Note: the PDK is modified. The flow below ran on ASAP7 with modified .lib files, in which the cells' delays, pin capacitances and power were randomly rescaled. The results are therefore not those of the original ASAP7. The other PDK files (.lef, .gds, wire RC) are unchanged.

**config.mk**
```make
export PLATFORM = asap7
export DESIGN_NAME = dial_op_sequencer_flat
export DESIGN_NICKNAME = d
export VERILOG_FILES = /design/src/rtl/dial_pkg.sv /design/src/rtl/dial_op_sequencer_if.sv /design/src/rtl/dial_step.sv /design/src/rtl/dial_op_sequencer.sv /design/src/flat_wrapper.sv
export SDC_FILE = /design/constraint.sdc
export NUM_CORES = 1
export LEC_CHECK = 0
export ABC_AREA = 0
export BUFFER_PORTS_ARGS = -buffer_cell BUFx2_ASAP7_75t_R
export CAP_MARGIN = 20
export CORE_ASPECT_RATIO = 1.2
export CORE_UTILIZATION = 36
export CORNER = TC
export DETAILED_ROUTE_END_ITERATION = 10
export PLACE_DENSITY = 0.57
export SETUP_SLACK_MARGIN = 5.0
export SLEW_MARGIN = 20
export SYNTH_ARGS = -nofsm -noshare
export SYNTH_HDL_FRONTEND = slang
export SYNTH_SLANG_ARGS = --single-unit
export TC_NLDM_LIB_FILES = /design/modified/asap7sc7p5t_AO_RVT_TT_nldm_211120.lib /design/modified/asap7sc7p5t_INVBUF_RVT_TT_nldm_220122.lib /design/modified/asap7sc7p5t_OA_RVT_TT_nldm_211120.lib /design/modified/asap7sc7p5t_SIMPLE_RVT_TT_nldm_211120.lib /design/modified/asap7sc7p5t_SEQ_RVT_TT_nldm_220123.lib
```
**constraint.sdc**
```tcl
# times in ps, capacitances in fF
create_clock -name clk -period 1040 [get_ports clk]
set_input_delay 0 -clock clk [delete_from_list [all_inputs] [get_ports clk]]
set_output_delay 0 -clock clk [all_outputs]
set_load 2 [all_outputs]
```
**src/rtl/dial_pkg.sv**
```systemverilog
// Shared constants, record layout and controller state type for the dial sequencer.
package dial_pkg;

    localparam int unsigned DIAL_SIZE = 100;
    localparam int unsigned START_POS = 50;
    localparam int unsigned DIR_BIT   = 10;
    localparam int unsigned AMT_MSB   = 9;

    // Record field widths.
    localparam int unsigned AMT_W  = AMT_MSB + 1;
    localparam int unsigned REC_W  = DIR_BIT + 1;
    localparam int unsigned POS_W  = 7;
    localparam int unsigned PASS_W = 4;

    typedef enum logic [2:0] {
        S_IDLE,
        S_ISSUE,
        S_CAPTURE,
        S_EXEC,
        S_DONE
    } state_t;

endpackage

```
**src/rtl/dial_op_sequencer_if.sv**
```systemverilog
// Op memory read port: the sequencer drives enable/address, the memory returns a record.
interface dial_op_sequencer_if #(
    parameter int unsigned ADDR_W = 13
);
    import dial_pkg::*;

    logic              mem_en;
    logic [ADDR_W-1:0] mem_addr;
    logic [REC_W-1:0]  mem_rdata;

    modport master (output mem_en, output mem_addr, input mem_rdata);
    modport slave  (input mem_en, input mem_addr, output mem_rdata);

endinterface

```
**src/rtl/dial_step.sv**
```systemverilog
// Combinational single-record dial rotation: new position, zero-click count, landing flag.
module dial_step
    import dial_pkg::*;
(
    input  logic [POS_W-1:0]  pos,
    input  logic              dir,
    input  logic [AMT_W-1:0]  amount,
    output logic [POS_W-1:0]  new_pos,
    output logic [PASS_W-1:0] pass_inc,
    output logic              hit
);

    logic [PASS_W-1:0] q;
    logic [POS_W-1:0]  r;
    logic [POS_W:0]    sum;
    logic              wrap;

    // Full turns each pass zero once; the remainder passes zero at most once more.
    always_comb begin
        q   = PASS_W'(amount / AMT_W'(DIAL_SIZE));
        r   = POS_W'(amount % AMT_W'(DIAL_SIZE));
        sum = {1'b0, pos} + {1'b0, r};
        if (dir) begin
            wrap    = (sum >= (POS_W+1)'(DIAL_SIZE));
            new_pos = wrap ? POS_W'(sum - (POS_W+1)'(DIAL_SIZE)) : sum[POS_W-1:0];
        end else begin
            wrap    = (pos != '0) && (r >= pos);
            new_pos = (pos >= r) ? (pos - r)
                                 : POS_W'({1'b0, pos} + (POS_W+1)'(DIAL_SIZE) - {1'b0, r});
        end
        pass_inc = q + PASS_W'(wrap);
        hit      = (new_pos == '0);
    end

endmodule

```
**src/rtl/dial_op_sequencer.sv**
```systemverilog
// Walks the op memory one record at a time, applying each to the dial and
// accumulating landings on zero and all zero clicks.
module dial_op_sequencer
    import dial_pkg::*;
#(
    parameter int unsigned N_MAX  = 4186,
    parameter int unsigned ADDR_W = 13
) (
    input  logic               clk,
    input  logic               rst,
    input  logic               start,
    input  logic [ADDR_W-1:0]  op_count,
    input  logic               hold,
    dial_op_sequencer_if.master mem,
    output logic               busy,
    output logic               finished,
    output logic [POS_W-1:0]   dial_pos,
    output logic [31:0]        zero_hits,
    output logic [31:0]        zero_passes
);

    if ((64'd1 << ADDR_W) < 64'(N_MAX)) begin : g_addr_check
        $error("ADDR_W too narrow for N_MAX records");
    end

    state_t            state;
    logic [ADDR_W-1:0] index;
    logic [ADDR_W-1:0] count_r;
    logic              dir_r;
    logic [AMT_W-1:0]  amt_r;

    logic [POS_W-1:0]  step_pos;
    logic [PASS_W-1:0] step_inc;
    logic              step_hit;

    dial_step u_step (
        .pos      (dial_pos),
        .dir      (dir_r),
        .amount   (amt_r),
        .new_pos  (step_pos),
        .pass_inc (step_inc),
        .hit      (step_hit)
    );

    // Read enable follows the state directly so a hold suppresses the fetch in the same cycle.
    always_comb begin
        mem.mem_en   = (state == S_ISSUE) && !hold;
        mem.mem_addr = index;
    end

    // Run controller and all result registers.
    always_ff @(posedge clk or posedge rst) begin
        if (rst) begin
            state       <= S_IDLE;
            index       <= '0;
            count_r     <= '0;
            dir_r       <= 1'b0;
            amt_r       <= '0;
            busy        <= 1'b0;
            finished    <= 1'b0;
            dial_pos    <= POS_W'(START_POS);
            zero_hits   <= '0;
            zero_passes <= '0;
        end else begin
            case (state)
                S_IDLE: begin
                    if (start) begin
                        zero_hits   <= '0;
                        zero_passes <= '0;
                        index       <= '0;
                        finished    <= 1'b0;
                        dial_pos    <= POS_W'(START_POS);
                        count_r     <= op_count;
                        busy        <= 1'b1;
                        state       <= (op_count == '0) ? S_DONE : S_ISSUE;
                    end
                end
                S_ISSUE: begin
                    if (!hold) state <= S_CAPTURE;
                end
                S_CAPTURE: begin
                    dir_r <= mem.mem_rdata[DIR_BIT];
                    amt_r <= mem.mem_rdata[AMT_MSB:0];
                    state <= S_EXEC;
                end
                S_EXEC: begin
                    dial_pos    <= step_pos;
                    zero_hits   <= zero_hits + 32'(step_hit);
                    zero_passes <= zero_passes + 32'(step_inc);
                    if ((index + ADDR_W'(1)) == count_r) begin
                        state <= S_DONE;
                    end else begin
                        index <= index + ADDR_W'(1);
                        state <= S_ISSUE;
                    end
                end
                S_DONE: begin
                    finished <= 1'b1;
                    busy     <= 1'b0;
                    state    <= S_IDLE;
                end
                default: state <= S_IDLE;
            endcase
        end
    end

endmodule
```
**src/flat_wrapper.sv**
```systemverilog
// flat-port wrapper written by rule: the top's interface ports become plain ports
module dial_op_sequencer_flat import dial_pkg::*;
#(
    parameter int unsigned N_MAX  = 4186,
    parameter int unsigned ADDR_W = 13
)
  (clk, rst, start, op_count, hold, busy, finished, dial_pos, zero_hits, zero_passes, mem_mem_en, mem_mem_addr, mem_mem_rdata);
  dial_op_sequencer_if #(.ADDR_W(ADDR_W)) mem_i ();
  input  logic clk;
  input  logic rst;
  input  logic start;
  input  logic [ADDR_W-1:0] op_count;
  input  logic hold;
  output logic busy;
  output logic finished;
  output logic [POS_W-1:0] dial_pos;
  output logic [31:0] zero_hits;
  output logic [31:0] zero_passes;
  output wire logic [$bits(mem_i.mem_en)-1:0] mem_mem_en;
  output wire logic [$bits(mem_i.mem_addr)-1:0] mem_mem_addr;
  input wire logic [$bits(mem_i.mem_rdata)-1:0] mem_mem_rdata;
  assign mem_mem_en = mem_i.mem_en;
  assign mem_mem_addr = mem_i.mem_addr;
  assign mem_i.mem_rdata = mem_mem_rdata;
  dial_op_sequencer #(.N_MAX(N_MAX), .ADDR_W(ADDR_W)) u_core (.clk(clk), .rst(rst), .start(start), .op_count(op_count), .hold(hold), .mem(mem_i), .busy(busy), .finished(finished), .dial_pos(dial_pos), .zero_hits(zero_hits), .zero_passes(zero_passes));
endmodule
```
**asap7_excerpts/config.mk**
```make
# Some lines of asap7/config.mk
# The design's config.mk overrides what is set with ?=.
export DONT_USE_CELLS          = *x1p*_ASAP7* *xp*_ASAP7*
export DONT_USE_CELLS          += SDF* ICG*
export MIN_ROUTING_LAYER       ?= M2
export MIN_CLK_ROUTING_LAYER   ?= M4
export MAX_ROUTING_LAYER       ?= M7
```
**asap7_excerpts/tech.lef**
```lef
# Some lines of asap7/lef/asap7_tech_1x_201209.lef
LAYER M1
  TYPE ROUTING ;
  DIRECTION VERTICAL ;
  PITCH 0.036 ;
  WIDTH 0.018 ;
END M1
LAYER M2
  TYPE ROUTING ;
  DIRECTION HORIZONTAL ;
  WIDTH 0.018 ;
  PITCH 0.045 0.036 ;
END M2
LAYER M3
  TYPE ROUTING ;
  DIRECTION VERTICAL ;
  PITCH 0.036 ;
  WIDTH 0.018 ;
END M3
LAYER M4
  TYPE ROUTING ;
  DIRECTION HORIZONTAL ;
  PITCH 0.048 ;
  WIDTH 0.024 ;
END M4
LAYER M5
  TYPE ROUTING ;
  DIRECTION VERTICAL ;
  PITCH 0.048 ;
  WIDTH 0.024 ;
END M5
LAYER M6
  TYPE ROUTING ;
  DIRECTION HORIZONTAL ;
  PITCH 0.064 ;
  WIDTH 0.032 ;
END M6
LAYER M7
  TYPE ROUTING ;
  DIRECTION VERTICAL ;
  PITCH 0.064 ;
  WIDTH 0.032 ;
  TYPE ROUTING ;
  DIRECTION VERTICAL ;
END M7
# Some lines of asap7/lef/asap7sc7p5t_28_R_1x_220121a.lef
SITE asap7sc7p5t
  CLASS CORE ;
  SIZE 0.054 BY 0.270 ;
END asap7sc7p5t
```
**asap7_excerpts/setRC.tcl**
```tcl
# Some lines of asap7/setRC.tcl
# kohm/um and fF/um, for estimates until the routed wires are extracted.
set_layer_rc -layer M2 -resistance 4.62311E-02 -capacitance 1.84542E-01
set_layer_rc -layer M3 -resistance 3.63251E-02 -capacitance 1.53955E-01
set_layer_rc -layer M4 -resistance 2.03083E-02 -capacitance 1.89434E-01
set_layer_rc -layer M5 -resistance 1.93005E-02 -capacitance 1.71593E-01
set_layer_rc -layer M6 -resistance 1.18619E-02 -capacitance 1.76146E-01
set_layer_rc -layer M7 -resistance 1.25311E-02 -capacitance 1.47030E-01
set_wire_rc -signal -resistance 3.23151E-02 -capacitance 1.73323E-01
set_wire_rc -clock -resistance 5.13971E-02 -capacitance 1.44549E-01
```
**asap7_excerpts/modified/cells.lib**
```liberty
/* Modified .lib (not the original ASAP7 values) */
/* Excerpt of the modified library that the flow read. It holds, for a selection of cell families,
   the type with the most total area after synthesis of the first run. Some cells of the worst setup
   path after layout of the first run are included. Some of that path's arcs have their delay table,
   with only the index points near the path's slews and loads. Of an arc's conditions, only those
   that set its delay on the path are kept. The other tables are samples, cut to their first index
   points. Units and nominal conditions, the same in each file, are given once. Other cells,
   attributes and tables are omitted. */
/* /design/modified/asap7sc7p5t_AO_RVT_TT_nldm_211120.lib (modified) */
library (asap7sc7p5t_AO_RVT_TT_nldm_211120) {
  delay_model : table_lookup;
  capacitive_load_unit (1,ff);
  leakage_power_unit : "1pW";
  time_unit : "1ps";
  voltage_unit : "1V";
  nom_voltage : 0.7;
  lu_table_template (delay_template_7x7_x1) {
    variable_1 : input_net_transition;
    variable_2 : total_output_net_capacitance;
  }
  power_lut_template (power_template_7x7_x1) {
    variable_1 : input_transition_time;
    variable_2 : total_output_net_capacitance;
  }
  cell (AO21x1_ASAP7_75t_R) {
    area : 0.08748;
    leakage_power () {
      value : 112.84;
    }
    pin (Y) {
      direction : output;
      function : "(A1 * A2) + (B)";
      max_capacitance : 46.08;
      timing () {
        related_pin : "B";
        timing_sense : positive_unate;
        timing_type : combinational;
        when : "(!A1 * A2)";
        cell_rise (delay_template_7x7_x1) {
          index_1 ("10, 20");
          index_2 ("0.72, 1.44");
          values ( \
            "14.7389, 17.675", \
            "17.5588, 20.5039" \
          );
        }
      }
      internal_power () {
        related_pin : "B";
        when : "(!A1 * !A2)";
        rise_power (power_template_7x7_x1) {
          index_1 ("5, 10");
          index_2 ("0.72, 1.44, 2.88");
          values ( \
            "0.129372, 0.134561, 0.13881", \
            "0.124047, 0.128943, 0.133348" \
          );
        }
      }
    }
    pin (A1) {
      direction : input;
      capacitance : 0.45594;
      rise_capacitance : 0.45594;
      fall_capacitance : 0.448933;
    }
    pin (A2) {
      direction : input;
      capacitance : 0.467416;
      rise_capacitance : 0.467416;
      fall_capacitance : 0.46708;
    }
    pin (B) {
      direction : input;
      capacitance : 0.468004;
      rise_capacitance : 0.462898;
      fall_capacitance : 0.468004;
    }
  }
}
/* /design/modified/asap7sc7p5t_INVBUF_RVT_TT_nldm_220122.lib (modified) */
library (asap7sc7p5t_INVBUF_RVT_TT_nldm_211120) {
  lu_table_template (delay_template_7x7_x1) {
    variable_1 : input_net_transition;
    variable_2 : total_output_net_capacitance;
  }
  cell (BUFx2_ASAP7_75t_R) {
    area : 0.0729;
    leakage_power () {
      value : 117.326;
    }
    pin (Y) {
      direction : output;
      function : "A";
      max_capacitance : 92.16;
      timing () {
        related_pin : "A";
        timing_sense : positive_unate;
        timing_type : combinational;
        cell_rise (delay_template_7x7_x1) {
          index_1 ("5, 10, 20");
          index_2 ("1.44, 2.88, 5.76");
          values ( \
            "22.6236, 27.053, 35.0348", \
            "24.9984, 29.3348, 37.4628", \
            "29.3142, 33.6798, 41.6263" \
          );
        }
      }
    }
    pin (A) {
      direction : input;
      capacitance : 0.475508;
      rise_capacitance : 0.475508;
      fall_capacitance : 0.475465;
    }
  }
  cell (INVx1_ASAP7_75t_R) {
    area : 0.04374;
    leakage_power () {
      value : 54.7399;
    }
    pin (Y) {
      direction : output;
      function : "!A";
      max_capacitance : 46.08;
      timing () {
        related_pin : "A";
        timing_sense : negative_unate;
        timing_type : combinational;
        cell_fall (delay_template_7x7_x1) {
          index_1 ("20, 40, 80");
          index_2 ("1.44, 2.88, 5.76");
          values ( \
            "15.113, 20.7939, 31.2976", \
            "20.1395, 27.779, 39.6054", \
            "26.8012, 37.5122, 53.271" \
          );
        }
      }
    }
    pin (A) {
      direction : input;
      capacitance : 0.43395;
      rise_capacitance : 0.43395;
      fall_capacitance : 0.433753;
    }
  }
}
/* /design/modified/asap7sc7p5t_OA_RVT_TT_nldm_211120.lib (modified) */
library (asap7sc7p5t_OA_RVT_TT_nldm_211120) {
  lu_table_template (delay_template_7x7_x1) {
    variable_1 : input_net_transition;
    variable_2 : total_output_net_capacitance;
  }
  power_lut_template (power_template_7x7_x1) {
    variable_1 : input_transition_time;
    variable_2 : total_output_net_capacitance;
  }
  cell (OA21x2_ASAP7_75t_R) {
    area : 0.10206;
    leakage_power () {
      value : 186.713;
    }
    pin (Y) {
      direction : output;
      function : "(A1 * B) + (A2 * B)";
      max_capacitance : 92.16;
      timing () {
        related_pin : "B";
        timing_sense : positive_unate;
        timing_type : combinational;
        when : "(A1 * !A2)";
        cell_fall (delay_template_7x7_x1) {
          index_1 ("10, 20");
          index_2 ("1.44, 2.88, 5.76");
          values ( \
            "15.1552, 17.573, 21.7466", \
            "18.0691, 20.4868, 24.6768" \
          );
        }
      }
      internal_power () {
        related_pin : "B";
        when : "(!A1 * A2)";
        rise_power (power_template_7x7_x1) {
          index_1 ("5, 10, 20");
          index_2 ("1.44, 2.88, 5.76");
          values ( \
            "0.178497, 0.187123, 0.195875", \
            "0.174692, 0.183058, 0.192033", \
            "0.170392, 0.174264, 0.184012" \
          );
        }
      }
    }
    pin (A1) {
      direction : input;
      capacitance : 0.538043;
      rise_capacitance : 0.530731;
      fall_capacitance : 0.538043;
    }
    pin (A2) {
      direction : input;
      capacitance : 0.567344;
      rise_capacitance : 0.566406;
      fall_capacitance : 0.567344;
    }
    pin (B) {
      direction : input;
      capacitance : 0.555474;
      rise_capacitance : 0.555474;
      fall_capacitance : 0.548158;
    }
  }
}
/* /design/modified/asap7sc7p5t_SIMPLE_RVT_TT_nldm_211120.lib (modified) */
library (asap7sc7p5t_SIMPLE_RVT_TT_nldm_211120) {
  lu_table_template (delay_template_7x7_x1) {
    variable_1 : input_net_transition;
    variable_2 : total_output_net_capacitance;
  }
  cell (AND2x2_ASAP7_75t_R) {
    area : 0.08748;
    leakage_power () {
      value : 137.803;
    }
    pin (Y) {
      direction : output;
      function : "(A * B)";
      max_capacitance : 92.16;
      timing () {
        related_pin : "A";
        timing_sense : positive_unate;
        timing_type : combinational;
        cell_fall (delay_template_7x7_x1) {
          index_1 ("20, 40, 80");
          index_2 ("2.88, 5.76");
          values ( \
            "27.6756, 32.7942", \
            "34.2038, 39.3729", \
            "44.0839, 49.507" \
          );
        }
      }
    }
    pin (A) {
      direction : input;
      capacitance : 0.357661;
      rise_capacitance : 0.357661;
      fall_capacitance : 0.347876;
    }
    pin (B) {
      direction : input;
      capacitance : 0.389478;
      rise_capacitance : 0.389258;
      fall_capacitance : 0.389478;
    }
  }
  cell (FAx1_ASAP7_75t_R) {
    area : 0.20412;
    leakage_power () {
      value : 229.164;
    }
    pin (CON) {
      direction : output;
      function : "(!A * !B) + (!A * !CI) + (!B * !CI)";
      max_capacitance : 46.08;
      timing () {
        related_pin : "B";
        timing_sense : negative_unate;
        timing_type : combinational;
        when : "(!A * CI)";
        cell_rise (delay_template_7x7_x1) {
          index_1 ("10, 20");
          index_2 ("1.44, 2.88, 5.76");
          values ( \
            "35.1091, 49.4992, 77.8208", \
            "39.1333, 53.5319, 81.9965" \
          );
        }
      }
    }
    pin (SN) {
      direction : output;
      function : "(A * B * !CI) + (A * !B * CI) + (!A * B * CI) + (!A * !B * !CI)";
      max_capacitance : 46.08;
    }
    pin (A) {
      direction : input;
      capacitance : 1.62599;
      rise_capacitance : 1.62273;
      fall_capacitance : 1.62599;
    }
    pin (B) {
      direction : input;
      capacitance : 1.77707;
      rise_capacitance : 1.77632;
      fall_capacitance : 1.77707;
    }
    pin (CI) {
      direction : input;
      capacitance : 1.33007;
      rise_capacitance : 1.32815;
      fall_capacitance : 1.33007;
    }
  }
  cell (NAND2x1_ASAP7_75t_R) {
    area : 0.08748;
    leakage_power () {
      value : 113.132;
    }
    pin (Y) {
      direction : output;
      function : "(!A) + (!B)";
      max_capacitance : 46.08;
      timing () {
        related_pin : "A";
        timing_sense : negative_unate;
        timing_type : combinational;
        cell_rise (delay_template_7x7_x1) {
          index_1 ("10, 20, 40, 80");
          index_2 ("0.72, 1.44, 2.88");
          values ( \
            "14.511, 18.1848, 25.0994", \
            "18.9008, 22.5054, 29.5057", \
            "25.5978, 30.3844, 38.5742", \
            "35.0294, 41.817, 52.7425" \
          );
        }
      }
    }
    pin (A) {
      direction : input;
      capacitance : 1.00008;
      rise_capacitance : 1.00008;
      fall_capacitance : 0.963511;
    }
    pin (B) {
      direction : input;
      capacitance : 1.00023;
      rise_capacitance : 0.998731;
      fall_capacitance : 1.00023;
    }
  }
  cell (NOR2x1_ASAP7_75t_R) {
    area : 0.08748;
    leakage_power () {
      value : 66.4709;
    }
    pin (Y) {
      direction : output;
      function : "(!A * !B)";
      max_capacitance : 46.08;
      timing () {
        related_pin : "A";
        timing_sense : negative_unate;
        timing_type : combinational;
        cell_fall (delay_template_7x7_x1) {
          index_1 ("20, 40, 80, 160");
          index_2 ("0.72, 1.44");
          values ( \
            "12.8413, 15.4412", \
            "17.0226, 20.6705", \
            "23.0172, 27.644", \
            "31.1095, 37.4576" \
          );
        }
      }
    }
    pin (A) {
      direction : input;
      capacitance : 0.730993;
      rise_capacitance : 0.703532;
      fall_capacitance : 0.730993;
    }
    pin (B) {
      direction : input;
      capacitance : 0.742541;
      rise_capacitance : 0.742541;
      fall_capacitance : 0.740738;
    }
  }
  cell (OR3x1_ASAP7_75t_R) {
    area : 0.08748;
    leakage_power () {
      value : 139.289;
    }
    pin (Y) {
      direction : output;
      function : "(A) + (B) + (C)";
      max_capacitance : 46.08;
      timing () {
        related_pin : "A";
        timing_sense : positive_unate;
        timing_type : combinational;
        cell_rise (delay_template_7x7_x1) {
          index_1 ("10, 20, 40");
          index_2 ("5.76, 11.52");
          values ( \
            "35.989, 59.1568", \
            "38.9609, 62.1552", \
            "43.0064, 66.1953" \
          );
        }
      }
    }
    pin (A) {
      direction : input;
      capacitance : 0.567849;
      rise_capacitance : 0.567849;
      fall_capacitance : 0.565836;
    }
    pin (B) {
      direction : input;
      capacitance : 0.53094;
      rise_capacitance : 0.520073;
      fall_capacitance : 0.53094;
    }
    pin (C) {
      direction : input;
      capacitance : 0.531214;
      rise_capacitance : 0.519334;
      fall_capacitance : 0.531214;
    }
  }
  cell (TIEHIx1_ASAP7_75t_R) {
    area : 0.04374;
    leakage_power () {
      value : 1.51692;
    }
    pin (H) {
      direction : output;
      function : "1";
    }
  }
  cell (XNOR2x2_ASAP7_75t_R) {
    area : 0.16038;
    leakage_power () {
      value : 406.844;
    }
    pin (Y) {
      direction : output;
      function : "(A * B) + (!A * !B)";
      max_capacitance : 92.16;
      timing () {
        related_pin : "A";
        timing_sense : negative_unate;
        timing_type : combinational;
        when : "!B";
        cell_fall (delay_template_7x7_x1) {
          index_1 ("10, 20, 40");
          index_2 ("1.44, 2.88, 5.76");
          values ( \
            "40.7481, 44.9237, 51.7342", \
            "44.3201, 48.4781, 55.2952", \
            "49.6803, 53.8439, 60.6697" \
          );
        }
      }
    }
    pin (A) {
      direction : input;
      capacitance : 0.768397;
      rise_capacitance : 0.76503;
      fall_capacitance : 0.768397;
    }
    pin (B) {
      direction : input;
      capacitance : 0.742875;
      rise_capacitance : 0.742875;
      fall_capacitance : 0.660258;
    }
  }
}
/* /design/modified/asap7sc7p5t_SEQ_RVT_TT_nldm_220123.lib (modified) */
library (asap7sc7p5t_SEQ_RVT_TT_nldm_220123) {
  lu_table_template (delay_template_7x7) {
    variable_1 : input_net_transition;
    variable_2 : total_output_net_capacitance;
  }
  power_lut_template (passive_power_template_7x1) {
    variable_1 : input_transition_time;
  }
  cell (DFFASRHQNx1_ASAP7_75t_R) {
    area : 0.37908;
    leakage_power () {
      value : 490.543;
    }
    pin (QN) {
      direction : output;
      function : "IQN";
      max_capacitance : 46.08;
      timing () {
        related_pin : "CLK";
        timing_sense : non_unate;
        timing_type : rising_edge;
        cell_fall (delay_template_7x7) {
          index_1 ("5, 10, 20, 40");
          index_2 ("5.76, 11.52");
          values ( \
            "84.6776, 107.373", \
            "86.4932, 109.194", \
            "90.0246, 112.727", \
            "95.9799, 118.698" \
          );
        }
      }
    }
    pin (CLK) {
      direction : input;
      capacitance : 0.416609;
      rise_capacitance : 0.416609;
      fall_capacitance : 0.414986;
      internal_power () {
        when : "(!D * !RESETN * !SETN * !QN)";
        rise_power (passive_power_template_7x1) {
          index_1 ("5, 10, 20");
          values ( \
            "0.504656, 0.499164, 0.489941" \
          );
        }
      }
    }
    pin (D) {
      direction : input;
      capacitance : 0.505511;
      rise_capacitance : 0.505511;
      fall_capacitance : 0.50288;
    }
    pin (RESETN) {
      direction : input;
      capacitance : 0.665811;
      rise_capacitance : 0.665811;
      fall_capacitance : 0.663592;
    }
    pin (SETN) {
      direction : input;
      capacitance : 0.971505;
      rise_capacitance : 0.969516;
      fall_capacitance : 0.971505;
    }
    ff (IQN,IQNN) {
      clear : "!SETN";
      clocked_on : "CLK";
      next_state : "!D";
      preset : "!RESETN";
    }
  }
}
```
Results with the modified .lib:
# The excerpt's cells in the synthesized netlist of the first run
[synth_cells_by_type] cell_type="DFFASRHQNx1" count=113 area_um2=42.836
[synth_cells_by_type] cell_type="AO21x1" count=92 area_um2=8.048
[synth_cells_by_type] cell_type="OA21x2" count=65 area_um2=6.634
[synth_cells_by_type] cell_type="INVx1" count=146 area_um2=6.386
[synth_cells_by_type] cell_type="OR3x1" count=73 area_um2=6.386
[synth_cells_by_type] cell_type="AND2x2" count=72 area_um2=6.299
[synth_cells_by_type] cell_type="NAND2x1" count=60 area_um2=5.249
[synth_cells_by_type] cell_type="NOR2x1" count=53 area_um2=4.636
[synth_cells_by_type] cell_type="XNOR2x2" count=23 area_um2=3.689
[synth_cells_by_type] cell_type="BUFx2" count=43 area_um2=3.135
[synth_cells_by_type] cell_type="FAx1" count=12 area_um2=2.449
[synth_cells_by_type] cell_type="TIEHIx1" count=1 area_um2=0.044
[synth_cells_by_type] cell_type="types not in the excerpt (34)" count=349 area_um2=41.291
[synth_cells_by_type] cell_type="total" count=1102 area_um2=137.081

# Cell delays on the worst setup path of the routed design of the first run
# With extracted wires. A load is pins plus wire; the timer also models wire resistance, so a delay can differ from the table's value at that load.
[layout_launch] path_type="reg-to-reg" launch_clock_arrival_ps=114.3
[layout_path_arcs] cell_type="DFFASRHQNx1" pins="CLK to QN" edges="rise to fall" input_wire_delay_ps=0.0 input_transition_ps=19.2 fanout=11 output_load_fF=7.59 cell_delay_ps=96.7 t_out_ps=211.1
[layout_path_arcs] cell_type="NAND2x1" pins="B to Y" edges="fall to rise" input_wire_delay_ps=0.4 input_transition_ps=74.1 fanout=5 output_load_fF=3.38 cell_delay_ps=49.8 t_out_ps=261.3
[layout_path_arcs] cell_type="AND5x1" pins="E to Y" edges="rise to rise" input_wire_delay_ps=0.4 input_transition_ps=58.5 fanout=2 output_load_fF=1.74 cell_delay_ps=49.6 t_out_ps=311.3
[layout_path_arcs] cell_type="OR3x1" pins="A to Y" edges="rise to rise" input_wire_delay_ps=0.1 input_transition_ps=26.0 fanout=8 output_load_fF=6.17 cell_delay_ps=41.2 t_out_ps=352.6
[layout_path_arcs] cell_type="NOR2x1" pins="A to Y" edges="rise to fall" input_wire_delay_ps=0.6 input_transition_ps=61.1 fanout=2 output_load_fF=1.41 cell_delay_ps=24.1 t_out_ps=377.3
[layout_path_arcs] cell_type="OR4x1" pins="D to Y" edges="fall to fall" input_wire_delay_ps=0.1 input_transition_ps=24.3 fanout=3 output_load_fF=2.13 cell_delay_ps=48.3 t_out_ps=425.8
[layout_path_arcs] cell_type="AND2x2" pins="A to Y" edges="fall to fall" input_wire_delay_ps=0.2 input_transition_ps=24.9 fanout=8 output_load_fF=5.08 cell_delay_ps=33.0 t_out_ps=459.0
[layout_path_arcs] cell_type="NAND2x1" pins="A to Y" edges="fall to rise" input_wire_delay_ps=0.6 input_transition_ps=22.4 fanout=3 output_load_fF=2.18 cell_delay_ps=27.0 t_out_ps=486.7
[layout_path_arcs] cell_type="XNOR2x2" pins="A to Y" edges="rise to fall" input_wire_delay_ps=0.3 input_transition_ps=33.3 fanout=3 output_load_fF=2.61 cell_delay_ps=51.2 t_out_ps=538.1
[layout_path_arcs] cell_type="AO31x2" pins="A3 to Y" edges="fall to fall" input_wire_delay_ps=0.1 input_transition_ps=18.6 fanout=3 output_load_fF=3.21 cell_delay_ps=26.1 t_out_ps=564.3
[layout_path_arcs] cell_type="FAx1" pins="B to CON" edges="fall to rise" input_wire_delay_ps=0.3 input_transition_ps=15.5 fanout=2 output_load_fF=2.08 cell_delay_ps=43.6 t_out_ps=608.3
[layout_path_arcs] cell_type="FAx1" pins="CON to SN" edges="rise to fall" input_wire_delay_ps=0.0 input_transition_ps=81.0 fanout=1 output_load_fF=0.64 cell_delay_ps=29.1 t_out_ps=637.4
[layout_path_arcs] cell_type="(+4 left out)"
[layout_path_arcs] cell_type="NOR2x1" pins="A to Y" edges="rise to fall" input_wire_delay_ps=0.3 input_transition_ps=27.1 fanout=1 output_load_fF=0.68 cell_delay_ps=14.2 t_out_ps=770.4
[layout_path_arcs] cell_type="OA21x2" pins="A2 to Y" edges="fall to fall" input_wire_delay_ps=0.1 input_transition_ps=17.2 fanout=1 output_load_fF=0.74 cell_delay_ps=20.8 t_out_ps=791.3
[layout_path_arcs] cell_type="XNOR2x2" pins="B to Y" edges="fall to fall" input_wire_delay_ps=0.1 input_transition_ps=9.3 fanout=3 output_load_fF=1.96 cell_delay_ps=32.8 t_out_ps=824.1
[layout_path_arcs] cell_type="OR2x2" pins="B to Y" edges="fall to fall" input_wire_delay_ps=0.1 input_transition_ps=16.0 fanout=1 output_load_fF=1.48 cell_delay_ps=26.6 t_out_ps=850.8
[layout_path_arcs] cell_type="FAx1" pins="CI to CON" edges="fall to rise" input_wire_delay_ps=0.1 input_transition_ps=11.8 fanout=2 output_load_fF=1.89 cell_delay_ps=37.8 t_out_ps=888.7
[layout_path_arcs] cell_type="INVx1" pins="A to Y" edges="rise to fall" input_wire_delay_ps=0.1 input_transition_ps=68.0 fanout=3 output_load_fF=1.59 cell_delay_ps=25.8 t_out_ps=914.6
[layout_path_arcs] cell_type="OR2x2" pins="A to Y" edges="fall to fall" input_wire_delay_ps=0.0 input_transition_ps=29.5 fanout=1 output_load_fF=0.55 cell_delay_ps=27.9 t_out_ps=942.6
[layout_path_arcs] cell_type="AO221x1" pins="B1 to Y" edges="fall to fall" input_wire_delay_ps=0.0 input_transition_ps=9.2 fanout=1 output_load_fF=0.61 cell_delay_ps=26.0 t_out_ps=968.6
[layout_path_arcs] cell_type="OA21x2" pins="B to Y" edges="fall to fall" input_wire_delay_ps=0.0 input_transition_ps=10.7 fanout=4 output_load_fF=3.58 cell_delay_ps=18.7 t_out_ps=987.3
[layout_path_arcs] cell_type="NAND3x1" pins="C to Y" edges="fall to rise" input_wire_delay_ps=0.2 input_transition_ps=15.9 fanout=8 output_load_fF=4.61 cell_delay_ps=40.7 t_out_ps=1028.2
[layout_path_arcs] cell_type="AND5x1" pins="C to Y" edges="rise to rise" input_wire_delay_ps=0.8 input_transition_ps=64.4 fanout=1 output_load_fF=0.51 cell_delay_ps=46.5 t_out_ps=1075.6
[layout_path_arcs] cell_type="AO21x1" pins="B to Y" edges="rise to rise" input_wire_delay_ps=0.0 input_transition_ps=15.2 fanout=1 output_load_fF=0.56 cell_delay_ps=15.5 t_out_ps=1091.1
[layout_path_end] arrival_ps=1091.2 t_required_ps=1133.2 path_slack_ps=42.0

Results with the modified .lib:
==> results of run 1 <==
-- kinds of logic (layout without fill, tap and decap cells) --
group | after synthesis | count (layout) | share of synthesized area (%)
flip-flops | 113 | 113 | 31.2
buffers and inverters | 206 | 433 | 8.43
AND/OR/NAND/NOR | 458 | 458 | 31.4
adder cells (fa/ha/maj) | 16 | 16 | 2.17
XOR/XNOR | 28 | 28 | 3.28
AO/OA/AOI/OAI | 280 | 280 | 23.5
other | 1 | 113 | 0.0319
-- Yosys cell counts, types with 32 or more instances --
cell	count	area, um^2
OR4x1	44	4.49
BUFx2	43	3.13
AO21x1	92	8.05
INVx1	146	6.39
NOR2x1	53	4.64
OR3x1	73	6.39
OR2x2	42	3.67
AND2x2	72	6.30
DFFASRHQNx1	113	42.8
AND3x1	37	3.24
AND4x1	32	3.27
NAND2x1	60	5.25
OA21x2	65	6.63
-- per-stage QoR --
step / util [%] / setup WS [ps] / hold slack [ps]
2_1_floorplan: - / 89.9 / 6.07
3_3_place_gp: 40.3 / 67.2 / 27.3
3_5_place_dp: 40.3 / 46.8 / 27.6
4_1_cts: 44.2 / 39.3 / 0.323
5_1_grt: 44.2 / 11.2 / 1.67
6_report: 44.2 / 42.0 / 8.94
-- area by class of cell --
cell class / count / area, um^2
Tie cell: 113 / 4.94
Clock buffer: 20 / 4.33
Clock inverter: 9 / 0.496
Timing Repair Buffer: 256 / 19.0
Sequential cell: 113 / 42.8
Tap cell: 156 / 4.55
Fill cell: 2025 / 209
Multi-Input combinational cell: 782 / 82.6
Inverter: 148 / 6.53
-- sequential cells by signal, indices dropped and copies added, names as in the netlist --
name	count
u_core.state	3
u_core.amt_r	10
u_core.finished	1
u_core.dial_pos	7
u_core.zero_passes	32
u_core.count_r	13
u_core.busy	1
u_core.zero_hits	32
u_core.dir_r	1
u_core.mem.mem_addr	13
-- worst min-delay path, stage by stage --
cell and delay, ps:
BUFx2 20, BUFx2 23, BUFx2 23, BUFx2 25, INVx1 13, AO32x1 24
NAND2x1 10
-- timing repair --
action / CTS / global route
hold buffers: 132 / 0
hold endpoints to repair: 80 / 0
endpoints found under the setup margin: 0 / 3
setup buffers: 0 / 1
-- routing by layer --
| metal | track usage (%) | vias up | part of all wire (%) |
|---|---|---|---|
| M3 | 19.2 | 480 | 52 |
| M4 | 2.24 | 81 | 6.6 |
| M2 | 19.4 | 6450 | 39 |
| M6 | 0 | 0 | 0 |
| M1 | - | 4383 | - |
| M7 | 0 | - | 0 |
| M5 | 2.56 | 0 | 2.4 |
-- worst min path at each step --
| stage | slack [ps] | cells after the start | from | to |
|---|---|---|---|---|
| final | 9 | 7 | start | u_core.state[0] |
| after global routing | 2 | 7 | start | u_core.state[0] |
| after CTS | 0.3 | 7 | start | u_core.state[0] |
| after detailed placement | 28 | 2 | mem_mem_rdata[1] | u_core.amt_r[1] |
| after global placement | 27 | 2 | mem_mem_rdata[7] | u_core.amt_r[7] |
| after floorplan | 6 | 1 | mem_mem_rdata[5] | u_core.amt_r[5] |
==> impl_metrics.tcl, run 1 <==
set metrics [dict create \
    port_buffers 114 \
    synth_area_um2 137 \
    syn-instance-count 1102 \
    route.detailed.wl_per_inst_um 2.13 \
    slew_viol_final 0 \
    crit_type "reg -> reg" \
    grt_overflow 0 \
    yosys_warnings 1 \
    r2r-start "u_core.amt_r[6]" \
    drtIter0Drc 323 \
    cts_htree_levels 4 \
    place_area_um2 151 \
    antenna_cells 0 \
    clockRootBuffer "BUFx4" \
    fp.dieH_um 23.4 \
    critPathBufInv 2 \
    critPathRequiredTime_ps 1133 \
    cts_tree "built" \
    ff2ff_setup_slack_ps 42 \
    crit_family "simple AND/OR/NAND/NOR gates" \
    layoutNonFillerInstCount 1597 \
    dp_cells 1435 \
    remaining_drc_errors 0 \
    ys.flop_type "DFFASRHQNx1" \
    cp-startpoint "u_core.amt_r[6]" \
    route.m3.wl_um 1780 \
    initial_utilization_pct 36.6 \
    ys_types 46 \
    start_kind "flip-flop" \
    setup_violations 0 \
    clk_pin_slew_ps 19 \
    layout_common_cells "BUFx2, INVx1, DFFASRHQNx1, TIEHIx1, AO21x1" \
    syn_to_final_growth_pct 20.6 \
    cpMostUsedCell "OA21x2" \
    grt_pass1_vias 10500 \
    drt_pass1_iterations 4 \
    core_area_um2 374 \
    cts_buffers 17 \
    wirelength_m2_um 1320 \
    path_depth 26 \
    period_minus_slack_ps 998 \
    cp_slowest_cell "DFFASRHQNx1" \
    cp.arrival_ps 1091 \
    ant_nets 0 \
    yosys_register_bits 113 \
    min_period_over_period_pct 96.0 \
    wl_m4_um 224 \
    cpPeakStageDelay_ps 97 \
    async_flop_share_pct 100 \
    row_count 78 \
    dieArea_um2 463 \
    max_freq_ghz 1.00 \
    gp_congestion 0.560 \
    worst_setup_path_end_kind "flip-flop" \
    fin_skew_ps 6.95 \
    vias 11400 \
    rr_worst_depth 26 \
    grt_pass1_wl_um 5320 \
    layout_commonest_cell "BUFx2" \
    slew_headroom_pct 26.4 \
    totalWireLength_um 3400 \
    postSynthAreaPerCell_um2 0.124 \
    grt_max_degree 83 \
    cts.path.max_buffers 2 \
    drive_gt1_share_pct 37.8 \
    status "completed" \
    clk_latency_ps 115 \
    clock_sinks 113 \
    finalInstanceArea_um2 165 \
    rsz0062_at_grt "false" \
    nNetsFinal 1471 \
    cap_violations 0 \
    tightest_slew_ps 235 \
    timing.setup.tns_ps 0 \
    yosysSeqAreaShare_pct 31.2 \
    hold_viol_final 0 \
    r2r-end "u_core.zero_passes[31]" \
    place_hpwl_um 2420 \
    io_pins 115 \
    grtUsageTotal_pct 8.93 \
    hp-class "in -> reg" \
    crit_path_end "u_core.zero_passes[31]" \
    cp_max_fo 11 \
    fp.dieW_um 19.8 \
    vias_per_cell 7.13 \
]
Power of run 1 is not shown: default switching activity piles up to over one toggle a cycle in this logic, so the estimate is an artifact.
==> inputs of run 2 (changes only) <==
--- a/config.mk
+++ b/config.mk
@@ -5,7 +5,7 @@
 export SDC_FILE = /design/constraint.sdc
 export NUM_CORES = 1
 export LEC_CHECK = 0
-export ABC_AREA = 0
+export ABC_AREA = 1
 export BUFFER_PORTS_ARGS = -buffer_cell BUFx2_ASAP7_75t_R
 export CAP_MARGIN = 20
 export CORE_ASPECT_RATIO = 1.2
Results with the modified .lib:
==> impl_metrics.tcl, run 2 <==
set metrics [dict create \
    fillers 1932 \
    crit_type "reg -> reg" \
    synth_area_leader_cell "DFFASRHQNx1" \
    layout_common_cells "BUFx2, INVx1, NOR2x1" \
    cts_htree_levels 4 \
    cp_max_fo 8 \
    cpMostUsedCell "NOR2x2" \
    ys_top_cells_by_area "DFFASRHQNx1, NOR2x1, AND3x1" \
    slew_viol_final 0 \
    status "completed" \
    grt_overflow 0 \
    syn-instance-count 1043 \
    fin_skew_ps 10.6 \
    r2r-start "u_core.amt_r[5]" \
    antenna_cells 0 \
    totalWireLength_um 3180 \
    ff2ff_setup_slack_ps 58 \
    grtUsageTotal_pct 8.71 \
    cts.path.max_buffers 2 \
    port_buffers 114 \
    setup_violations 0 \
    cp_slowest_cell "DFFASRHQNx1" \
    gp_congestion 0.544 \
    layout_commonest_cell "BUFx2" \
    grt_max_degree 91 \
    wirelength_m2_um 1200 \
    period_minus_slack_ps 982 \
    clockRootBuffer "BUFx4" \
    wl_m4_um 228 \
    slew_headroom_pct 26.1 \
    yosysSeqAreaShare_pct 32.7 \
    drive_gt1_share_pct 29.5 \
    max_freq_ghz 1.02 \
    fp.dieH_um 22.9 \
    vias 10200 \
    io_pins 115 \
    grt_pass1_vias 9467 \
    top_layer "M5" \
    syn_to_final_growth_pct 23.2 \
    min_period_over_period_pct 94.5 \
    ant_nets 0 \
    start_kind "flip-flop" \
    remaining_drc_errors 0 \
    route.detailed.wl_per_inst_um 2.05 \
    drtIter0Drc 208 \
    place_hpwl_um 2360 \
    clock_sinks 113 \
    synthTopCellsByCount "INVx1, NOR2x1, DFFASRHQNx1, AND3x1, AO21x1" \
    async_flop_share_pct 100 \
    ys_types 46 \
    clk_latency_ps 117 \
    yosys_register_bits 113 \
    multi_input_area_um2 76.8 \
    synth_most_common_cell "INVx1" \
    cp-startpoint "u_core.amt_r[5]" \
    cts_buffers 17 \
    dieArea_um2 444 \
    row_count 77 \
    rsz0062_at_grt "false" \
    fin_hold_ws_ps 5.32 \
    cpPeakStageDelay_ps 85 \
    hold_viol_final 0 \
    critPathRequiredTime_ps 1133 \
    grt_pass1_wl_um 4930 \
    postSynthAreaPerCell_um2 0.126 \
    hp-class "in -> reg" \
    synth_area_um2 131 \
    ys.flop_type "DFFASRHQNx1" \
    cts_tree "built" \
    clk_pin_slew_ps 20 \
    fp.dieW_um 19.4 \
    timing.setup.tns_ps 0 \
    initial_utilization_pct 36.4 \
    yosys_warnings 1 \
    top_regs "u_core.zero_hits x32, u_core.zero_passes x32" \
    regArea_um2 42.8 \
    cp.arrival_ps 1076 \
    nNetsFinal 1427 \
    cap_violations 0 \
    hold_start "op_count[4]" \
    route.m3.wl_um 1680 \
    drt_pass1_iterations 4 \
    worst_setup_path_end_kind "flip-flop" \
    core_area_um2 360 \
    tightest_slew_ps 236 \
    post_cts_resized 0 \
    netlist.area_leader.share_pct 32.7 \
    vias_per_cell 6.59 \
]
-- run 2: changes by cell type after synthesis, moves of 33 or more --
cell | previous run | this run
NOR2x1 | 53 | 157
OR3x1 | 73 | 6
AND3x1 | 37 | 101
OA21x2 | 65 | 15
XOR2x2 | 5 | 49
OR4x1 | 44 | 2
OR2x2 | 42 | 2
AND2x2 | 72 | 33
INVx1 | 146 | 179
-- run 2: what timing repair did --
item,in CTS,in global routing
hold buffers,123,0
setup buffers,0,5
hold endpoints to repair,88,0
endpoints found under the setup margin,0,12
-- run 2: critical path: cells and delay by family (launching register included) --
| family | cells | cell delay [ps] |
|---|---|---|
| AOI/OAI and AO/OA | 10 | 230 |
| xor gates and xnor gates | 1 | 39 |
| adders and majority gates | 2 | 129 |
| buffers and inverters | 2 | 26 |
| DFF | 1 | 85 |
| and+or+nand+nor | 22 | 442 |
-- run 2: path summary, 6_finish.rpt --
check | endpoint | cells past startpoint
worst max-delay path | u_core.zero_passes[15] | 37
max in group asynchronous | u_core.dial_pos[5] | 6
worst max register to register | u_core.zero_passes[15] | 37
min in group asynchronous | u_core.zero_hits[8] | 6
worst min register to register | u_core.zero_passes[2] | 1
worst min-delay path | u_core.state[2] | 8
-- run 2: cells by family after synthesis --
kind of cell | count (synthesis) | share of synthesized area, %
AO/OA/AOI/OAI | 224 | 19.3
XOR/XNOR | 55 | 6.78
adder cells (fa/ha/maj) | 12 | 1.87
buffers and inverters | 222 | 8.66
flip-flops | 113 | 32.7
other | 1 | 0.0334
AND/OR/NAND/NOR | 416 | 30.7
-- run 2: area by class of cell --
class / count / area share, %
Tap cell: 154 / 2.78
Timing Repair Buffer: 248 / 11.3
Multi-Input combinational cell: 707 / 47.6
Inverter: 187 / 5.20
Clock buffer: 20 / 2.68
Sequential cell: 113 / 26.6
Clock inverter: 12 / 0.786
Tie cell: 113 / 3.06
-- run 2: per-layer routing --
metal  up-vias  track usage, %
M7           -               0
M6           0               0
M5           0            2.23
M4          86            2.38
M3         426            19.0
M2        5776            18.6
M1        3958               -
-- run 2: stage by stage --
| stage | instances | area, um^2 | util, % | worst slack, ps |
|---|---|---|---|---|
| after global placement | 1394 | 146 | 40.6 | 62.7 |
| final | 1554 | 161 | 44.8 | 57.5 |
| after CTS | 1549 | 161 | 44.6 | 41.3 |
| after detailed placement | 1394 | 146 | 40.6 | 50.6 |
| after floorplan | 1155 | 136 | - | 118 |
| after global routing | 1554 | 161 | 44.8 | 5.76 |
Power of run 2 is left out for the same reason.
==> inputs of run 3 (changes only) <==
--- a/config.mk
+++ b/config.mk
@@ -11,6 +11,7 @@
 export CORE_ASPECT_RATIO = 1.2
 export CORE_UTILIZATION = 36
 export CORNER = TC
+export CTS_CLUSTER_DIAMETER = 40
 export DETAILED_ROUTE_END_ITERATION = 10
 export PLACE_DENSITY = 0.57
 export SETUP_SLACK_MARGIN = 5.0
==> constraint.sdc (replaced) <==
# times in ps, capacitances in fF
create_clock -name clk -period 1220 [get_ports clk]
set_input_delay 0 -clock clk [delete_from_list [all_inputs] [get_ports clk]]
set_output_delay 0 -clock clk [all_outputs]
set_load 2 [all_outputs]
Results with the modified .lib:
==> impl_metrics.tcl, run 3 (synthesis gave the netlist of run 2 again) <==
set metrics [dict create \
    status "completed" \
    cts_htree_levels 4 \
    clock_sinks 113 \
    top_regs "u_core.zero_hits x32, u_core.zero_passes x32" \
    initial_utilization_pct 36.4 \
    clockRootBuffer "BUFx4" \
    grt_pass1_wl_um 5060 \
    slew_headroom_pct 30.0 \
    grt_pass1_vias 9769 \
    place_hpwl_um 2380 \
    antenna_cells 0 \
    timing.setup.tns_ps 0 \
    grtUsageTotal_pct 8.89 \
    crit_type "reg -> reg" \
    post-cts-setup-buffers 0 \
    clk_pin_slew_ps 18 \
    gp_congestion 0.542 \
    row_count 77 \
    grt_max_degree 65 \
    cp_max_fo 8 \
    worst_setup_path_end_kind "flip-flop" \
    drive_gt1_share_pct 29.2 \
    layoutNonFillerInstCount 1546 \
    cp.arrival_ps 1092 \
    hold_viol_final 0 \
    grt_overflow 0 \
    critPathRequiredTime_ps 1310 \
    top_layer "M5" \
    hp-class "in -> reg" \
    drtIter0Drc 227 \
    cap_violations 0 \
    dieArea_um2 444 \
    rsz0062_at_grt "false" \
    vias_per_cell 6.70 \
    io_pins 115 \
    cpPeakStageDelay_ps 82 \
    wl_m4_um 256 \
    dp_cells 1392 \
    slew_viol_final 0 \
    clk_latency_ps 113 \
    layout_commonest_cell "BUFx2" \
    core_area_um2 360 \
    tightest_slew_ps 224 \
    layout_common_cells "BUFx2, INVx1, NOR2x1" \
    route.m3.wl_um 1730 \
    fp.dieH_um 22.9 \
    setup_violations 0 \
    wirelength_m2_um 1180 \
    drt_pass1_iterations 4 \
    start_kind "flip-flop" \
    fp.dieW_um 19.4 \
    route.detailed.wl_per_inst_um 2.09 \
    period_minus_slack_ps 1002 \
    cts_tree "built" \
    syn_to_final_growth_pct 22.4 \
    cts_buffers 17 \
    fin_skew_ps 7.29 \
    totalWireLength_um 3230 \
    min_period_over_period_pct 82.2 \
    max_freq_ghz 0.998 \
    vias 10400 \
    nNetsFinal 1421 \
    cp_slowest_cell "DFFASRHQNx1" \
    remaining_drc_errors 0 \
    postCtsHoldBufs 124 \
    fin_hold_ws_ps 12.5 \
    port_buffers 114 \
    ant_nets 0 \
    cts.path.max_buffers 2 \
]
==> run 3: cell type report <==
class                      count  area, um^2
fill                        1965         200
tie                          113        4.94
sequential                   113        42.8
multi-input combinational    707        76.8
clock buffer                  20        4.33
inverter                     187        8.38
clock inverter                10       0.758
tap                          154        4.49
timing repair buffer         242        17.8
==> run 3: final timing paths <==
| path | start | endpoint | slack, ps | cells after the start |
|---|---|---|---|---|
| setup / recovery | u_core.amt_r[9] | u_core.zero_passes[15] | 218 | 38 |
| hold / removal | op_count[4] | u_core.state[2] | 13 | 8 |
| setup reg to reg | u_core.amt_r[9] | u_core.zero_passes[15] | 218 | 38 |
| hold reg to reg | u_core.zero_passes[2] | u_core.zero_passes[2] | 54 | 1 |
| max in group asynchronous | rst | u_core.dial_pos[5] | 1088 | 7 |
| min in group asynchronous | rst | u_core.zero_hits[17] | 18 | 7 |
==> run 3: layer usage <==
layer	track usage [%]	up-vias
M7	0	-
M5	2.02	0
M3	19.8	481
M4	2.35	78
M6	0	0
M2	18.8	5855
M1	-	3944
==> run 3: worst max-delay path, delay by kind of cell (launching register included) <==
family	cells	cell delay, ps
simple gates	22	440
flops	1	82
fa+ha+maj	2	138
xor+xnor	1	39
buf+inv	3	41
compound gates	10	231
==> run 3: metrics by stage <==
| stage | utilization (%) | setup slack (ps) | instance area, um^2 |
|---|---|---|---|
| after floorplan | - | 298 | 136 |
| after global placement | 40.6 | 243 | 146 |
| after detailed placement | 40.6 | 230 | 146 |
| after CTS | 44.5 | 220 | 160 |
| after global routing | 44.5 | 159 | 160 |
| final | 44.5 | 218 | 160 |
Power of run 3 is left out for the same reason.
